**src/rtl/digit_serial_mult.sv**
```systemverilog
// Digit-serial multiplier: emits P = a*b one DW-bit digit per transfer, LSB-first.
// Optional accumulate-in port c_in enabled by macro DIGIT_SERIAL_MULT_ACC_IN_EN.
module digit_serial_mult #(
  parameter int unsigned AW   = 16,
  parameter int unsigned DW   = 4,
  parameter int unsigned NDIG = 4
) (
  input  logic                 clk,
  input  logic                 rst,
  input  logic                 start,
  input  logic [AW-1:0]        a,
  input  logic [NDIG*DW-1:0]   b,
`ifdef DIGIT_SERIAL_MULT_ACC_IN_EN
  input  logic [AW-1:0]        c_in,
`endif
  output logic                 busy,
  output logic [DW-1:0]        res_digit,
  output logic                 res_valid,
  input  logic                 res_ready,
  output logic                 done
);

  localparam int unsigned BW   = NDIG * DW;
  localparam int unsigned TW   = AW + DW;
  localparam int unsigned FDIG = AW / DW;
  localparam int unsigned TOT  = NDIG + FDIG;
  localparam int unsigned CW   = $clog2(TOT);

  typedef enum logic [1:0] {IDLE, MUL, FLUSH} state_t;

  state_t          state_q, state_d;
  logic [AW-1:0]   a_q, a_d;
  logic [BW-1:0]   b_q, b_d;
  logic [AW-1:0]   acc_q, acc_d;
  logic [CW-1:0]   cnt_q, cnt_d;
  logic [DW-1:0]   digit_d;
  logic            valid_d, done_d, busy_d;

  logic [AW-1:0]   acc_init;
  logic [AW-1:0]   mul_a, mul_acc;
  logic [DW-1:0]   mul_dig;
  logic [TW-1:0]   t;
  logic [CW-1:0]   cnt_inc;
  logic            xfer, last_mul, last_dig;

`ifdef DIGIT_SERIAL_MULT_ACC_IN_EN
  assign acc_init = c_in;
`else
  assign acc_init = '0;
`endif

  // acc_q always holds the carry left after the digit currently presented,
  // so in IDLE the first step is computed straight from the inputs.
  assign mul_a   = (state_q == IDLE) ? a        : a_q;
  assign mul_acc = (state_q == IDLE) ? acc_init : acc_q;
  assign mul_dig = (state_q == IDLE) ? b[DW-1:0] : b_q[DW-1:0];
  assign t       = TW'(mul_acc) + TW'(mul_a) * TW'(mul_dig);

  assign xfer     = res_valid & res_ready;
  assign cnt_inc  = cnt_q + CW'(1);
  assign last_mul = (cnt_q == CW'(NDIG - 1));
  assign last_dig = (cnt_q == CW'(TOT - 1));

  // Next-state and next-output logic
  always_comb begin
    state_d = state_q;
    a_d     = a_q;
    b_d     = b_q;
    acc_d   = acc_q;
    cnt_d   = cnt_q;
    digit_d = res_digit;
    valid_d = res_valid;
    done_d  = done;
    busy_d  = busy;

    case (state_q)
      IDLE: begin
        if (start) begin
          state_d = MUL;
          a_d     = a;
          b_d     = b >> DW;
          acc_d   = AW'(t >> DW);
          cnt_d   = '0;
          digit_d = t[DW-1:0];
          valid_d = 1'b1;
          done_d  = 1'b0;
          busy_d  = 1'b1;
        end
      end

      MUL: begin
        if (xfer) begin
          cnt_d  = cnt_inc;
          done_d = (cnt_inc == CW'(TOT - 1));
          if (last_mul) begin
            state_d = FLUSH;
            digit_d = acc_q[DW-1:0];
            acc_d   = acc_q >> DW;
          end else begin
            digit_d = t[DW-1:0];
            acc_d   = AW'(t >> DW);
            b_d     = b_q >> DW;
          end
        end
      end

      FLUSH: begin
        if (xfer) begin
          if (last_dig) begin
            state_d = IDLE;
            cnt_d   = '0;
            acc_d   = '0;
            digit_d = '0;
            valid_d = 1'b0;
            done_d  = 1'b0;
            busy_d  = 1'b0;
          end else begin
            cnt_d   = cnt_inc;
            digit_d = acc_q[DW-1:0];
            acc_d   = acc_q >> DW;
            done_d  = (cnt_inc == CW'(TOT - 1));
          end
        end
      end

      default: begin
        state_d = IDLE;
        valid_d = 1'b0;
        done_d  = 1'b0;
        busy_d  = 1'b0;
      end
    endcase
  end

  // State and registered outputs
  always_ff @(posedge clk or posedge rst) begin
    if (rst) begin
      state_q   <= IDLE;
      a_q       <= '0;
      b_q       <= '0;
      acc_q     <= '0;
      cnt_q     <= '0;
      res_digit <= '0;
      res_valid <= 1'b0;
      done      <= 1'b0;
      busy      <= 1'b0;
    end else begin
      state_q   <= state_d;
      a_q       <= a_d;
      b_q       <= b_d;
      acc_q     <= acc_d;
      cnt_q     <= cnt_d;
      res_digit <= digit_d;
      res_valid <= valid_d;
      done      <= done_d;
      busy      <= busy_d;
    end
  end

endmodule

```
**config.mk**
```make
export PLATFORM = ihp-sg13g2
export DESIGN_NAME = digit_serial_mult
export DESIGN_NICKNAME = d
export VERILOG_FILES = /design/src/rtl/digit_serial_mult.sv
export SDC_FILE = /design/constraint.sdc
export NUM_CORES = 1
export LEC_CHECK = 0
export BUFFER_PORTS_ARGS = -buffer_cell sg13g2_buf_2
export CAP_MARGIN = 10
export CORE_AREA = 18 18 189 192
export CTS_BUF_LIST = sg13g2_buf_8 sg13g2_buf_16
export DETAILED_ROUTE_END_ITERATION = 6
export DIE_AREA = 0 0 207 210
export GPL_TIMING_DRIVEN = 1
export PLACE_DENSITY = 0.54
export REMOVE_ABC_BUFFERS = 1
export SETUP_SLACK_MARGIN = 0.15
export SYNTH_ARGS = -nofsm -noshare
export SYNTH_HDL_FRONTEND = slang
export SYNTH_SLANG_ARGS = --single-unit
```
**constraint.sdc**
```tcl
create_clock -name clk -period 4 [get_ports clk]
set_input_delay 0.6 -clock clk [delete_from_list [all_inputs] [get_ports clk]]
set_output_delay 0.6 -clock clk [all_outputs]
set_load 0.005 [all_outputs]
```
==> results of run 1 <==
[metrics by stage]
step                hold slack, ns  instance area (um2)  std cells  util [%]  worst slack [ns]
floorplan                    0.263                10900        845         -           0.00369
global placement             0.273                11700        949      40.4             0.384
detailed placement           0.277                11700        949      40.4             0.338
CTS                          0.286                11900        959      41.1             0.320
global route                 0.304                12000        964      41.3             0.174
finish                       0.283                12000        964      41.3             0.484
[final timing paths]
path	start	end	slack (ns)	cells past startpoint
setup / recovery	state_q[0]	acc_q[15]	0.48	22
hold / removal	res_digit[3]	res_digit[3]	0.28	2
setup reg to reg	state_q[0]	acc_q[15]	0.48	22
hold reg to reg	res_digit[3]	res_digit[3]	0.28	2
max in group asynchronous	rst	a_q[6]	2.67	4
min in group asynchronous	rst	state_q[0]	0.72	2
[worst max-delay path, cell delays in order (launching register included)]
cell and delay (ns):
sg13g2_dfrbpq_1 0.25, sg13g2_or2_1 0.23, sg13g2_buf_2 0.18, sg13g2_buf_2 0.16, sg13g2_buf_1 0.19, sg13g2_buf_2 0.18, sg13g2_mux2_1 0.24, sg13g2_and2_1 0.10
sg13g2_a221oi_1 0.15, sg13g2_xnor2_1 0.17, sg13g2_xnor2_1 0.13, sg13g2_xnor2_1 0.14, sg13g2_or2_1 0.15, sg13g2_a21o_1 0.11, sg13g2_a221oi_1 0.17, sg13g2_nor3_1 0.08
sg13g2_o21ai_1 0.10, sg13g2_a221oi_1 0.13, sg13g2_buf_2 0.12, sg13g2_a221oi_1 0.14, sg13g2_buf_2 0.13, sg13g2_nand4_1 0.10, sg13g2_nand3_1 0.07
[state kept, by name, indices dropped and copies added (netlist names)]
register and cells:
a_q 16, acc_q 16, b_q 12, res_digit 4, cnt_q 3, state_q 2
done 1, res_valid 1
[repair_timing]
item                                    4_1_cts  5_1_grt
hold buffers                                  0        0
setup buffers                                 0        5
resized for setup                             0        1
endpoints found under the setup margin        0        6
[cells by family after synthesis]
kind of cell / Yosys count / share of synthesized area [%]
buf+inv: 97 / 7.11
mux: 72 / 11.3
simple gates: 399 / 28.6
compound gates: 187 / 16.4
xor+xnor: 105 / 13.2
flops: 55 / 23.4
[routing by layer]
layer | part of all wire, % | GRT usage (%) | routed length (um)
Metal2 | 54 | 17.9 | 12900
Metal3 | 44 | 11.7 | 10300
Metal4 | 1.8 | 0 | 417
Metal5 | 0.059 | 0 | 14
[placed cells by master, fill, tap and decap left out, drive strengths merged]
cell and n:
a21oi 59, a22oi 22, xnor2 77, mux2 72
nor3 15, nor4 9, nand4 4, nand2b 10
and4 1, buf 118, or4 2, a21o 20
and2 47, a221oi 14, nor2b 16, and3 4
inv 28, or2 11, nor2 54, or3 7
xor2 28, dfrbpq 55, o21ai 72, nand3 48
nand2 171
[cell type report]
type                       instances  area, um2  area share [%]
clock buffer                       9        212            1.77
sequential                        55       2690            22.5
inverter                          27        147            1.23
timing repair buffer             109        880            7.36
multi-input combinational        763       8020            67.1
clock inverter                     1       5.44          0.0455
==> report_table.html, run 1 <==
<table>
<tr><th>Metric</th><th>Value</th></tr>
<tr><th colspan="2">Run status</th></tr>
<tr><td>Status</td><td>finished, final reports clean</td></tr>
<tr><th colspan="2">Final layout</th></tr>
<tr><td>Share of final-layout standard cells stronger than drive strength 1</td><td>6.43%</td></tr>
<tr><td>Final layout net count</td><td>1001</td></tr>
<tr><td>Diode insertion count for antenna repair</td><td>0</td></tr>
<tr><td>Area added between synthesis and finish</td><td>3.68%</td></tr>
<tr><td>Layout fillers</td><td>1933</td></tr>
<tr><th colspan="2">Clocking</th></tr>
<tr><td>Clock tree from TritonCTS</td><td>done</td></tr>
<tr><td>Deepest clock path buffer count</td><td>2</td></tr>
<tr><td>Number of buffers inserted during clock tree synthesis</td><td>9</td></tr>
<tr><td>Clock Root Buffer</td><td>sg13g2_buf_8</td></tr>
<tr><td>Clock Latency Late Sink</td><td>0.19 ns</td></tr>
<tr><td>Clock Sinks</td><td>55</td></tr>
<tr><td>Clock-pin slew reported for the worst setup and hold paths after clock tree synthesis</td><td>0.03 ns</td></tr>
<tr><td>Maximum level of the CTS H-tree</td><td>3</td></tr>
<tr><th colspan="2">Synth</th></tr>
<tr><td>Yosys Warn Count</td><td>1</td></tr>
<tr><td>Leading register cell type out of synthesis</td><td>sg13g2_dfrbpq_1</td></tr>
<tr><td>Most common cell in the netlist</td><td>sg13g2_nand2_1</td></tr>
<tr><td>Area contributors post-synth</td><td>sg13g2_dfrbpq_1, sg13g2_mux2_1, sg13g2_nand2_1</td></tr>
<tr><td>Synthesized instance count</td><td>915</td></tr>
<tr><td>Sequential cell area fraction in the yosys report</td><td>23.4%</td></tr>
<tr><td>Post-synthesis sequential element count</td><td>55</td></tr>
<tr><td>Syn Std Cell Area</td><td>11500 um2</td></tr>
<tr><td>Number of distinct library cells after synthesis</td><td>32</td></tr>
<tr><td>Most numerous cell types in the synthesized netlist</td><td>sg13g2_nand2_1, sg13g2_xnor2_1, sg13g2_o21ai_1</td></tr>
<tr><td>Mean instance size in the synthesized netlist</td><td>12.6 um2</td></tr>
<tr><td>Dominant cell type by area after synthesis</td><td>sg13g2_dfrbpq_1</td></tr>
<tr><td>Share of Yosys cell area claimed by the top area cell type</td><td>23.4%</td></tr>
<tr><th colspan="2">Placed design</th></tr>
<tr><td>Post-DP HPWL</td><td>19.1 mm</td></tr>
<tr><td>Buffers added on ports</td><td>42</td></tr>
<tr><td>Placer's final routability congestion estimate</td><td>0.461</td></tr>
<tr><th colspan="2">Drt</th></tr>
<tr><td>Vias per inst</td><td>6.23</td></tr>
<tr><td>First-pass iteration count of the detailed router</td><td>4</td></tr>
<tr><td>Iter 0 DRT Violations</td><td>272</td></tr>
<tr><td>Wirelength per Cell</td><td>24.5 um</td></tr>
<tr><td>Vias</td><td>6004</td></tr>
<tr><td>Total Routed Length</td><td>23.6 mm</td></tr>
<tr><td>Antenna Violating Nets Remaining</td><td>0</td></tr>
<tr><td>Number of remaining DRC errors</td><td>0</td></tr>
<tr><th colspan="2">Floorplanning</th></tr>
<tr><td>Tapcells inserted</td><td>0</td></tr>
<tr><td>Area inside the core boundary</td><td>29000 um2</td></tr>
<tr><td>Initial core utilization</td><td>39.8%</td></tr>
<tr><td>Boundary Pins</td><td>43</td></tr>
<tr><td>Number of rows created at floorplan</td><td>45</td></tr>
<tr><td>Total die area</td><td>43500 um2</td></tr>
<tr><td>Y dimension of the die</td><td>210 um</td></tr>
<tr><td>Die X-Extent</td><td>207 um</td></tr>
<tr><th colspan="2">GRT</th></tr>
<tr><td>Total global routing track utilization</td><td>7.26%</td></tr>
<tr><td>Number of antenna violations at the first check in global routing</td><td>0</td></tr>
<tr><td>Pin count of the biggest net entering global routing</td><td>9</td></tr>
<tr><td>Global route total overflow</td><td>0</td></tr>
<tr><td>First-pass GRT wire length</td><td>37.3 mm</td></tr>
<tr><td>Via count of the first global-routing pass</td><td>5906</td></tr>
<tr><th colspan="2">STA</th></tr>
<tr><td>Number of max-fanout violations in the final report</td><td>0</td></tr>
<tr><td>Crit share post-route</td><td>87.9%</td></tr>
<tr><td>Clk_skew</td><td>0.00735 ns</td></tr>
<tr><td>Transition time at the pin with the least slew margin</td><td>0.401 ns</td></tr>
<tr><td>Maximum clock rate</td><td>0.284 GHz</td></tr>
<tr><td>Total of endpoints with negative setup slack in the final report</td><td>0</td></tr>
<tr><td>Unrepaired setup endpoints after global routing</td><td>false</td></tr>
<tr><td>Normalized max-slew margin</td><td>84.0%</td></tr>
<tr><td>Setup TNS after final layout</td><td>0 ns</td></tr>
<tr><td>Hold violation count in the final report</td><td>0</td></tr>
<tr><td>Period minus WS final</td><td>3.52 ns</td></tr>
<tr><td>Max-slew violation count</td><td>0</td></tr>
<tr><th colspan="2">Min path</th></tr>
<tr><td>Class of the tightest hold or removal check</td><td>register to register</td></tr>
<tr><th colspan="2">Critical path</th></tr>
<tr><td>Required time worst endpoint</td><td>4.06 ns</td></tr>
<tr><td>Type of origin of the critical path</td><td>register</td></tr>
<tr><td>Crit path max fanout</td><td>8</td></tr>
<tr><td>CP endpoint kind</td><td>register</td></tr>
<tr><td>Crit Path Category</td><td>register to register</td></tr>
<tr><td>Worst path arrival time</td><td>3.58 ns</td></tr>
<tr><th colspan="2">Run</th></tr>
<tr><td>Max-capacitance violation count</td><td>0</td></tr>
</table>
Power of run 1 is left out: the tool's default activity adds up to more than one toggle a clock period on the data nets, which glitch-free logic cannot reach.
==> inputs of run 2 (changes only) <==
--- a/config.mk
+++ b/config.mk
@@ -5,12 +5,13 @@
 export SDC_FILE = /design/constraint.sdc
 export NUM_CORES = 1
 export LEC_CHECK = 0
+export ABC_AREA = 1
 export BUFFER_PORTS_ARGS = -buffer_cell sg13g2_buf_2
 export CAP_MARGIN = 10
-export CORE_AREA = 18 18 189 192
+export CORE_AREA = 18 18 174 177
 export CTS_BUF_LIST = sg13g2_buf_8 sg13g2_buf_16
 export DETAILED_ROUTE_END_ITERATION = 6
-export DIE_AREA = 0 0 207 210
+export DIE_AREA = 0 0 192 195
 export GPL_TIMING_DRIVEN = 1
 export PLACE_DENSITY = 0.54
 export REMOVE_ABC_BUFFERS = 1
==> report_table.html, run 2 <==
<table>
<tr><th>Metric</th><th>Value</th></tr>
<tr><th colspan="2">STA</th></tr>
<tr><td>Clk_skew</td><td>0.00679 ns (was 0.00735 ns)</td></tr>
<tr><td>Period minus WS final</td><td>3.46 ns (was 3.52 ns)</td></tr>
<tr><td>Normalized max-slew margin</td><td>82.0% (was 84.0%)</td></tr>
<tr><td>Unrepaired setup endpoints after global routing</td><td>false (unchanged)</td></tr>
<tr><td>Crit share post-route</td><td>86.5% (was 87.9%)</td></tr>
<tr><td>Transition time at the pin with the least slew margin</td><td>0.450 ns (was 0.401 ns)</td></tr>
<tr><td>Hold violation count in the final report</td><td>0 (unchanged)</td></tr>
<tr><td>Max-slew violation count</td><td>0 (unchanged)</td></tr>
<tr><td>Maximum clock rate</td><td>0.289 GHz (was 0.284 GHz)</td></tr>
<tr><td>Number of max-fanout violations in the final report</td><td>0 (unchanged)</td></tr>
<tr><td>Setup TNS after final layout</td><td>0 ns (unchanged)</td></tr>
<tr><td>Total of endpoints with negative setup slack in the final report</td><td>0 (unchanged)</td></tr>
<tr><th colspan="2">Critical path</th></tr>
<tr><td>Crit Path Category</td><td>register to register (unchanged)</td></tr>
<tr><td>Required time worst endpoint</td><td>4.06 ns (about the same)</td></tr>
<tr><td>CP top delay family</td><td>simple AND/OR/NAND/NOR gates (was buffers and inverters)</td></tr>
<tr><td>Crit path max fanout</td><td>7 (was 8)</td></tr>
<tr><td>CP endpoint kind</td><td>register (unchanged)</td></tr>
<tr><td>Standard cell with the maximum stage delay on the critical path</td><td>sg13g2_dfrbpq_1 (unchanged)</td></tr>
<tr><td>CP bufs+invs</td><td>3 (was 6)</td></tr>
<tr><td>Origin of the worst setup path</td><td>state_q[0] (unchanged)</td></tr>
<tr><td>Max incr delay on CP</td><td>0.22 ns (was 0.25 ns)</td></tr>
<tr><td>Worst reg2reg startpoint</td><td>state_q[0] (unchanged)</td></tr>
<tr><td>Type of origin of the critical path</td><td>register (unchanged)</td></tr>
<tr><td>Worst path arrival time</td><td>3.53 ns (was 3.58 ns)</td></tr>
<tr><th colspan="2">Final layout</th></tr>
<tr><td>Share of final-layout standard cells stronger than drive strength 1</td><td>10.5% (was 6.43%)</td></tr>
<tr><td>Final layout net count</td><td>919 (was 1001)</td></tr>
<tr><td>Largest regs</td><td>a_q: 16 flops, acc_q: 16 flops, b_q: 12 flops (unchanged)</td></tr>
<tr><td>Layout fillers</td><td>1570 (was 1933)</td></tr>
<tr><td>Diode insertion count for antenna repair</td><td>0 (unchanged)</td></tr>
<tr><td>Sequential cell area</td><td>2690 um2 (unchanged)</td></tr>
<tr><td>Commonest non-fill, non-tap cell in the layout</td><td>sg13g2_nand2_1 (unchanged)</td></tr>
<tr><td>Multi-input logic area</td><td>5920 um2 (was 8020 um2)</td></tr>
<tr><td>Area added between synthesis and finish</td><td>6.87% (was 3.68%)</td></tr>
<tr><td>Most used cells in the layout excluding fill and tap cells</td><td>sg13g2_nand2_1, sg13g2_inv_1, sg13g2_nor2_1 (was sg13g2_nand2_1, sg13g2_xnor2_1, sg13g2_o21ai_1)</td></tr>
<tr><th colspan="2">GRT</th></tr>
<tr><td>Number of antenna violations at the first check in global routing</td><td>0 (unchanged)</td></tr>
<tr><td>Global route total overflow</td><td>0 (unchanged)</td></tr>
<tr><td>Total global routing track utilization</td><td>6.35% (was 7.26%)</td></tr>
<tr><td>Pin count of the biggest net entering global routing</td><td>9 (unchanged)</td></tr>
<tr><td>First-pass GRT wire length</td><td>28.6 mm (was 37.3 mm)</td></tr>
<tr><td>Via count of the first global-routing pass</td><td>5159 (was 5906)</td></tr>
<tr><th colspan="2">Clocking</th></tr>
<tr><td>Cts-stage hold buffer count</td><td>0 (unchanged)</td></tr>
<tr><td>Clock tree from TritonCTS</td><td>done (unchanged)</td></tr>
<tr><td>Deepest clock path buffer count</td><td>2 (unchanged)</td></tr>
<tr><td>Clock Latency Late Sink</td><td>0.18 ns (was 0.19 ns)</td></tr>
<tr><td>Clock Root Buffer</td><td>sg13g2_buf_8 (unchanged)</td></tr>
<tr><td>Clock-pin slew reported for the worst setup and hold paths after clock tree synthesis</td><td>0.03 ns (about the same)</td></tr>
<tr><td>Maximum level of the CTS H-tree</td><td>3 (unchanged)</td></tr>
<tr><td>Number of buffers inserted during clock tree synthesis</td><td>9 (unchanged)</td></tr>
<tr><td>Clock Sinks</td><td>55 (unchanged)</td></tr>
<tr><th colspan="2">Floorplanning</th></tr>
<tr><td>Die X-Extent</td><td>192 um (was 207 um)</td></tr>
<tr><td>Number of rows created at floorplan</td><td>41 (was 45)</td></tr>
<tr><td>Tapcells inserted</td><td>0 (unchanged)</td></tr>
<tr><td>Total die area</td><td>37400 um2 (was 43500 um2)</td></tr>
<tr><td>Initial core utilization</td><td>39.4% (was 39.8%)</td></tr>
<tr><td>Boundary Pins</td><td>43 (unchanged)</td></tr>
<tr><td>Area inside the core boundary</td><td>24100 um2 (was 29000 um2)</td></tr>
<tr><td>Y dimension of the die</td><td>195 um (was 210 um)</td></tr>
<tr><th colspan="2">Synth</th></tr>
<tr><td>Sequential cell area fraction in the yosys report</td><td>28.4% (was 23.4%)</td></tr>
<tr><td>Leading register cell type out of synthesis</td><td>sg13g2_dfrbpq_1 (unchanged)</td></tr>
<tr><td>Dominant cell type by area after synthesis</td><td>sg13g2_dfrbpq_1 (unchanged)</td></tr>
<tr><td>Number of distinct library cells after synthesis</td><td>31 (was 32)</td></tr>
<tr><td>Synthesized instance count</td><td>811 (was 915)</td></tr>
<tr><td>Mean instance size in the synthesized netlist</td><td>11.7 um2 (was 12.6 um2)</td></tr>
<tr><td>Area contributors post-synth</td><td>sg13g2_dfrbpq_1, sg13g2_nand2_1, sg13g2_nor2_1 (was sg13g2_dfrbpq_1, sg13g2_mux2_1, sg13g2_nand2_1)</td></tr>
<tr><td>Share of Yosys cell area claimed by the top area cell type</td><td>28.4% (was 23.4%)</td></tr>
<tr><td>Post-synthesis sequential element count</td><td>55 (unchanged)</td></tr>
<tr><td>Most numerous cell types in the synthesized netlist</td><td>sg13g2_nand2_1, sg13g2_inv_1, sg13g2_nor2_1 (was sg13g2_nand2_1, sg13g2_xnor2_1, sg13g2_o21ai_1)</td></tr>
<tr><td>Syn Std Cell Area</td><td>9500 um2 (was 11500 um2)</td></tr>
<tr><td>Most common cell in the netlist</td><td>sg13g2_nand2_1 (unchanged)</td></tr>
<tr><td>Yosys Warn Count</td><td>1 (unchanged)</td></tr>
<tr><th colspan="2">Drt</th></tr>
<tr><td>Number of remaining DRC errors</td><td>0 (unchanged)</td></tr>
<tr><td>Iter 0 DRT Violations</td><td>204 (was 272)</td></tr>
<tr><td>Vias per inst</td><td>5.69 (was 6.23)</td></tr>
<tr><td>Wirelength per Cell</td><td>19.4 um (was 24.5 um)</td></tr>
<tr><td>First-pass iteration count of the detailed router</td><td>4 (unchanged)</td></tr>
<tr><td>Total Routed Length</td><td>17.1 mm (was 23.6 mm)</td></tr>
<tr><td>Vias</td><td>5019 (was 6004)</td></tr>
<tr><td>Antenna Violating Nets Remaining</td><td>0 (unchanged)</td></tr>
<tr><th colspan="2">Run status</th></tr>
<tr><td>Status</td><td>finished, final reports clean (unchanged)</td></tr>
<tr><th colspan="2">Run</th></tr>
<tr><td>Max-capacitance violation count</td><td>0 (unchanged)</td></tr>
<tr><th colspan="2">Min path</th></tr>
<tr><td>Class of the tightest hold or removal check</td><td>register to register (unchanged)</td></tr>
<tr><td>Hold path startpoint</td><td>res_digit[2] (was res_digit[3])</td></tr>
<tr><th colspan="2">Placed design</th></tr>
<tr><td>Placer's final routability congestion estimate</td><td>0.532 (was 0.461)</td></tr>
<tr><td>Buffers added on ports</td><td>42 (unchanged)</td></tr>
<tr><td>Post-DP HPWL</td><td>14.2 mm (was 19.1 mm)</td></tr>
</table>
-- run 2: tightest hold or removal path, stage by stage, from the launching register on --
cell             delay, ns
sg13g2_dfrbpq_1       0.18
sg13g2_nand2_1        0.04
sg13g2_o21ai_1        0.04
-- run 2: cells by family after synthesis --
family	Yosys count	synth area share (%)
compound gates	151	15.3
xor+xnor	85	13.0
buf+inv	137	9.36
flops	55	28.4
mux	9	1.72
simple gates	374	32.3
-- run 2: layer usage --
layer | share of wire, % | wire (um) | global-route usage, %
Metal5 | 0 | 0 | 0
Metal4 | 1.4 | 236 | 0
Metal3 | 47 | 8020 | 11.0
Metal2 | 52 | 8860 | 14.8
-- run 2: cell type report --
type                       instances  share of cell area [%]
multi-input combinational        619                    58.3
sequential                        55                    26.5
timing repair buffer              88                    7.09
clock inverter                     1                  0.0536
clock buffer                       9                    2.09
inverter                         110                    5.95
-- run 2: repair_timing --
action                     CTS  global route
setup endpoints to repair    0             4
setup buffers                0             4
resized for setup            0             3
-- run 2: worst paths after layout --
| kind | slack, ns | to | depth (start not counted) |
|---|---|---|---|
| hold / removal | 0.30 | res_digit[2] | 2 |
| max in group asynchronous | 2.39 | acc_q[15] | 5 |
| hold reg to reg | 0.30 | res_digit[2] | 2 |
| setup / recovery | 0.54 | acc_q[15] | 33 |
| setup reg to reg | 0.54 | acc_q[15] | 33 |
| min in group asynchronous | 0.74 | b_q[9] | 2 |
-- run 2: per-stage QoR --
stage	hold WS [ns]	instance area (um2)	setup WS, ns	utilization [%]	cells
final	0.296	10200	0.539	42.1	882
after global routing	0.311	10200	0.153	42.1	882
after CTS	0.298	10100	0.356	42.0	878
after detailed placement	0.286	9900	0.381	41.1	868
after global placement	0.280	9900	0.469	41.1	868
after floorplan	0.276	9220	0.368	-	784
Power of run 2 is left out for the same reason.
==> inputs of run 3 (changes only) <==
--- a/config.mk
+++ b/config.mk
@@ -5,13 +5,13 @@
 export SDC_FILE = /design/constraint.sdc
 export NUM_CORES = 1
 export LEC_CHECK = 0
-export ABC_AREA = 1
+export ABC_AREA = 0
 export BUFFER_PORTS_ARGS = -buffer_cell sg13g2_buf_2
 export CAP_MARGIN = 10
-export CORE_AREA = 18 18 174 177
+export CORE_AREA = 18 18 189 192
 export CTS_BUF_LIST = sg13g2_buf_8 sg13g2_buf_16
 export DETAILED_ROUTE_END_ITERATION = 6
-export DIE_AREA = 0 0 192 195
+export DIE_AREA = 0 0 207 210
 export GPL_TIMING_DRIVEN = 1
 export PLACE_DENSITY = 0.54
 export REMOVE_ABC_BUFFERS = 1
==> constraint.sdc (replaced) <==
create_clock -name clk -period 4 [get_ports clk]
set_input_delay 0.4 -clock clk [delete_from_list [all_inputs] [get_ports clk]]
set_output_delay 0.4 -clock clk [all_outputs]
set_load 0.005 [all_outputs]
==> report_table.html, run 3 (same netlist as run 1, synthesis figures left out) <==
<table>
<tr><th>Metric</th><th>Value</th></tr>
<tr><th colspan="2">Run status</th></tr>
<tr><td>Status</td><td>finished, final reports clean (unchanged)</td></tr>
<tr><th colspan="2">Floorplanning</th></tr>
<tr><td>Initial core utilization</td><td>39.8% (was 39.4%)</td></tr>
<tr><td>Total die area</td><td>43500 um2 (was 37400 um2)</td></tr>
<tr><td>Area inside the core boundary</td><td>29000 um2 (was 24100 um2)</td></tr>
<tr><td>Number of rows created at floorplan</td><td>45 (was 41)</td></tr>
<tr><td>Boundary Pins</td><td>43 (unchanged)</td></tr>
<tr><td>Y dimension of the die</td><td>210 um (was 195 um)</td></tr>
<tr><td>Tapcells inserted</td><td>0 (unchanged)</td></tr>
<tr><td>Die X-Extent</td><td>207 um (was 192 um)</td></tr>
<tr><th colspan="2">Drt</th></tr>
<tr><td>Vias per inst</td><td>6.19 (was 5.69)</td></tr>
<tr><td>Antenna Violating Nets Remaining</td><td>0 (unchanged)</td></tr>
<tr><td>Highest metal layer used by the detailed router</td><td>Metal4 (unchanged)</td></tr>
<tr><td>WL Metal2</td><td>12.8 mm (was 8.86 mm)</td></tr>
<tr><td>Total Routed Length</td><td>23.6 mm (was 17.1 mm)</td></tr>
<tr><td>Wire length on Metal3</td><td>10.3 mm (was 8.02 mm)</td></tr>
<tr><td>First-pass iteration count of the detailed router</td><td>4 (unchanged)</td></tr>
<tr><td>Number of remaining DRC errors</td><td>0 (unchanged)</td></tr>
<tr><td>Iter 0 DRT Violations</td><td>321 (was 204)</td></tr>
<tr><td>Routed length on Metal4</td><td>525 um (was 236 um)</td></tr>
<tr><td>Vias</td><td>5950 (was 5019)</td></tr>
<tr><td>Wirelength per Cell</td><td>24.5 um (was 19.4 um)</td></tr>
<tr><th colspan="2">STA</th></tr>
<tr><td>Number of max-fanout violations in the final report</td><td>0 (unchanged)</td></tr>
<tr><td>Max-slew violation count</td><td>0 (unchanged)</td></tr>
<tr><td>Clk_skew</td><td>0.0102 ns (was 0.00679 ns)</td></tr>
<tr><td>Crit share post-route</td><td>85.9% (was 86.5%)</td></tr>
<tr><td>Worst Hold Margin</td><td>0.284 ns (was 0.296 ns)</td></tr>
<tr><td>Unrepaired setup endpoints after global routing</td><td>false (unchanged)</td></tr>
<tr><td>Period minus WS final</td><td>3.43 ns (was 3.46 ns)</td></tr>
<tr><td>Maximum clock rate</td><td>0.291 GHz (was 0.289 GHz)</td></tr>
<tr><td>Normalized max-slew margin</td><td>82.1% (was 82.0%)</td></tr>
<tr><td>Hold violation count in the final report</td><td>0 (unchanged)</td></tr>
<tr><td>Total of endpoints with negative setup slack in the final report</td><td>0 (unchanged)</td></tr>
<tr><td>Transition time at the pin with the least slew margin</td><td>0.449 ns (was 0.450 ns)</td></tr>
<tr><td>Setup TNS after final layout</td><td>0 ns (unchanged)</td></tr>
<tr><th colspan="2">Clocking</th></tr>
<tr><td>Clock tree from TritonCTS</td><td>done (unchanged)</td></tr>
<tr><td>Clock Latency Late Sink</td><td>0.19 ns (was 0.18 ns)</td></tr>
<tr><td>Maximum level of the CTS H-tree</td><td>3 (unchanged)</td></tr>
<tr><td>Deepest clock path buffer count</td><td>2 (unchanged)</td></tr>
<tr><td>Clock Sinks</td><td>55 (unchanged)</td></tr>
<tr><td>Number of buffers inserted during clock tree synthesis</td><td>9 (unchanged)</td></tr>
<tr><td>Clock-pin slew reported for the worst setup and hold paths after clock tree synthesis</td><td>0.04 ns (was 0.03 ns)</td></tr>
<tr><td>Clock Root Buffer</td><td>sg13g2_buf_8 (unchanged)</td></tr>
<tr><td>Cts-stage hold buffer count</td><td>0 (unchanged)</td></tr>
<tr><th colspan="2">Final layout</th></tr>
<tr><td>Diode insertion count for antenna repair</td><td>0 (unchanged)</td></tr>
<tr><td>Final Core Density</td><td>41.2% (was 42.1%)</td></tr>
<tr><td>Multi-input logic area</td><td>8030 um2 (was 5920 um2)</td></tr>
<tr><td>Sequential cell area</td><td>2690 um2 (unchanged)</td></tr>
<tr><td>Share of final-layout standard cells stronger than drive strength 1</td><td>5.93% (was 10.5%)</td></tr>
<tr><td>Commonest non-fill, non-tap cell in the layout</td><td>sg13g2_nand2_1 (unchanged)</td></tr>
<tr><td>Most used cells in the layout excluding fill and tap cells</td><td>sg13g2_nand2_1, sg13g2_xnor2_1, sg13g2_o21ai_1 (was sg13g2_nand2_1, sg13g2_inv_1, sg13g2_nor2_1)</td></tr>
<tr><td>Final layout net count</td><td>999 (was 919)</td></tr>
<tr><td>Largest regs</td><td>a_q: 16 flops, acc_q: 16 flops, b_q: 12 flops (unchanged)</td></tr>
<tr><td>Layout fillers</td><td>1911 (was 1570)</td></tr>
<tr><td>Area added between synthesis and finish</td><td>3.48% (was 6.87%)</td></tr>
<tr><th colspan="2">Critical path</th></tr>
<tr><td>Origin of the worst setup path</td><td>state_q[0] (unchanged)</td></tr>
<tr><td>Worst reg2reg startpoint</td><td>state_q[0] (unchanged)</td></tr>
<tr><td>Crit Path Category</td><td>register to register (unchanged)</td></tr>
<tr><td>Required time worst endpoint</td><td>4.06 ns (about the same)</td></tr>
<tr><td>Type of origin of the critical path</td><td>register (unchanged)</td></tr>
<tr><td>Reg2reg path depth</td><td>20 (was 33)</td></tr>
<tr><td>Crit path max fanout</td><td>8 (was 7)</td></tr>
<tr><td>Worst path arrival time</td><td>3.49 ns (was 3.53 ns)</td></tr>
<tr><td>CP endpoint kind</td><td>register (unchanged)</td></tr>
<tr><th colspan="2">GRT</th></tr>
<tr><td>Pin count of the biggest net entering global routing</td><td>9 (unchanged)</td></tr>
<tr><td>Global route total overflow</td><td>0 (unchanged)</td></tr>
<tr><td>Total global routing track utilization</td><td>7.33% (was 6.35%)</td></tr>
<tr><td>First-pass GRT wire length</td><td>37.7 mm (was 28.6 mm)</td></tr>
<tr><td>Via count of the first global-routing pass</td><td>6075 (was 5159)</td></tr>
<tr><td>Number of antenna violations at the first check in global routing</td><td>0 (unchanged)</td></tr>
<tr><th colspan="2">Placed design</th></tr>
<tr><td>Placer's final routability congestion estimate</td><td>0.462 (was 0.532)</td></tr>
<tr><td>Buffers added on ports</td><td>42 (unchanged)</td></tr>
<tr><td>Post-DP HPWL</td><td>19.1 mm (was 14.2 mm)</td></tr>
<tr><th colspan="2">Min path</th></tr>
<tr><td>Class of the tightest hold or removal check</td><td>register to register (unchanged)</td></tr>
<tr><td>Cells on Worst Hold Path</td><td>2 (unchanged)</td></tr>
<tr><td>Hold path startpoint</td><td>res_digit[1] (was res_digit[2])</td></tr>
<tr><th colspan="2">Run</th></tr>
<tr><td>Max-capacitance violation count</td><td>0 (unchanged)</td></tr>
</table>
-- run 3: final timing paths --
kind	slack (ns)	end
min in group asynchronous	0.44	b_q[8]
worst max-delay path	0.57	acc_q[11]
max in group asynchronous	2.54	a_q[7]
worst min register to register	0.28	res_digit[1]
worst min-delay path	0.28	res_digit[1]
worst max register to register	0.57	acc_q[11]
-- run 3: what timing repair did --
action,4_1_cts,5_1_grt
resized for setup,0,1
endpoints found under the setup margin,0,6
hold endpoints to repair,0,0
setup buffers,0,3
-- run 3: through the flow --
stage | setup WS (ns) | cell area, um2 | instances
final | 0.566 | 11900 | 962
after global routing | 0.197 | 11900 | 962
after CTS | 0.353 | 11900 | 959
after detailed placement | 0.380 | 11700 | 949
after global placement | 0.400 | 11700 | 949
after floorplan | 0.00369 | 10900 | 845
-- run 3: final cells by class --
cell class              count  area share, %
inverters                  27           1.23
clock buffers               9           1.78
clock inverters             1         0.0456
repair buffers            107           7.16
multi-input cells         763           67.2
flip-flops and latches     55           22.6
-- run 3: metal layers --
metal   vias to the layer above  track usage (%)
Metal1                     3224                -
Metal2                     2665             18.0
Metal3                       61             11.9
Metal4                        0                0
Metal5                        -                0
-- run 3: worst max-delay path, stage by stage (launching register included) --
cell,delay [ns]
sg13g2_dfrbpq_1,0.25
sg13g2_or2_2,0.19
sg13g2_buf_1,0.21
sg13g2_buf_1,0.23
sg13g2_buf_1,0.20
sg13g2_mux2_1,0.22
sg13g2_o21ai_1,0.11
sg13g2_nand2_1,0.13
sg13g2_xnor2_1,0.13
sg13g2_xnor2_1,0.14
sg13g2_xor2_1,0.15
sg13g2_xnor2_1,0.17
sg13g2_or2_1,0.15
sg13g2_a221oi_1,0.10
sg13g2_nor3_1,0.13
sg13g2_o21ai_1,0.13
sg13g2_a221oi_1,0.26
sg13g2_buf_1,0.14
sg13g2_a21oi_1,0.08
sg13g2_xor2_1,0.12
sg13g2_o21ai_1,0.08
Power of run 3 is left out for the same reason.
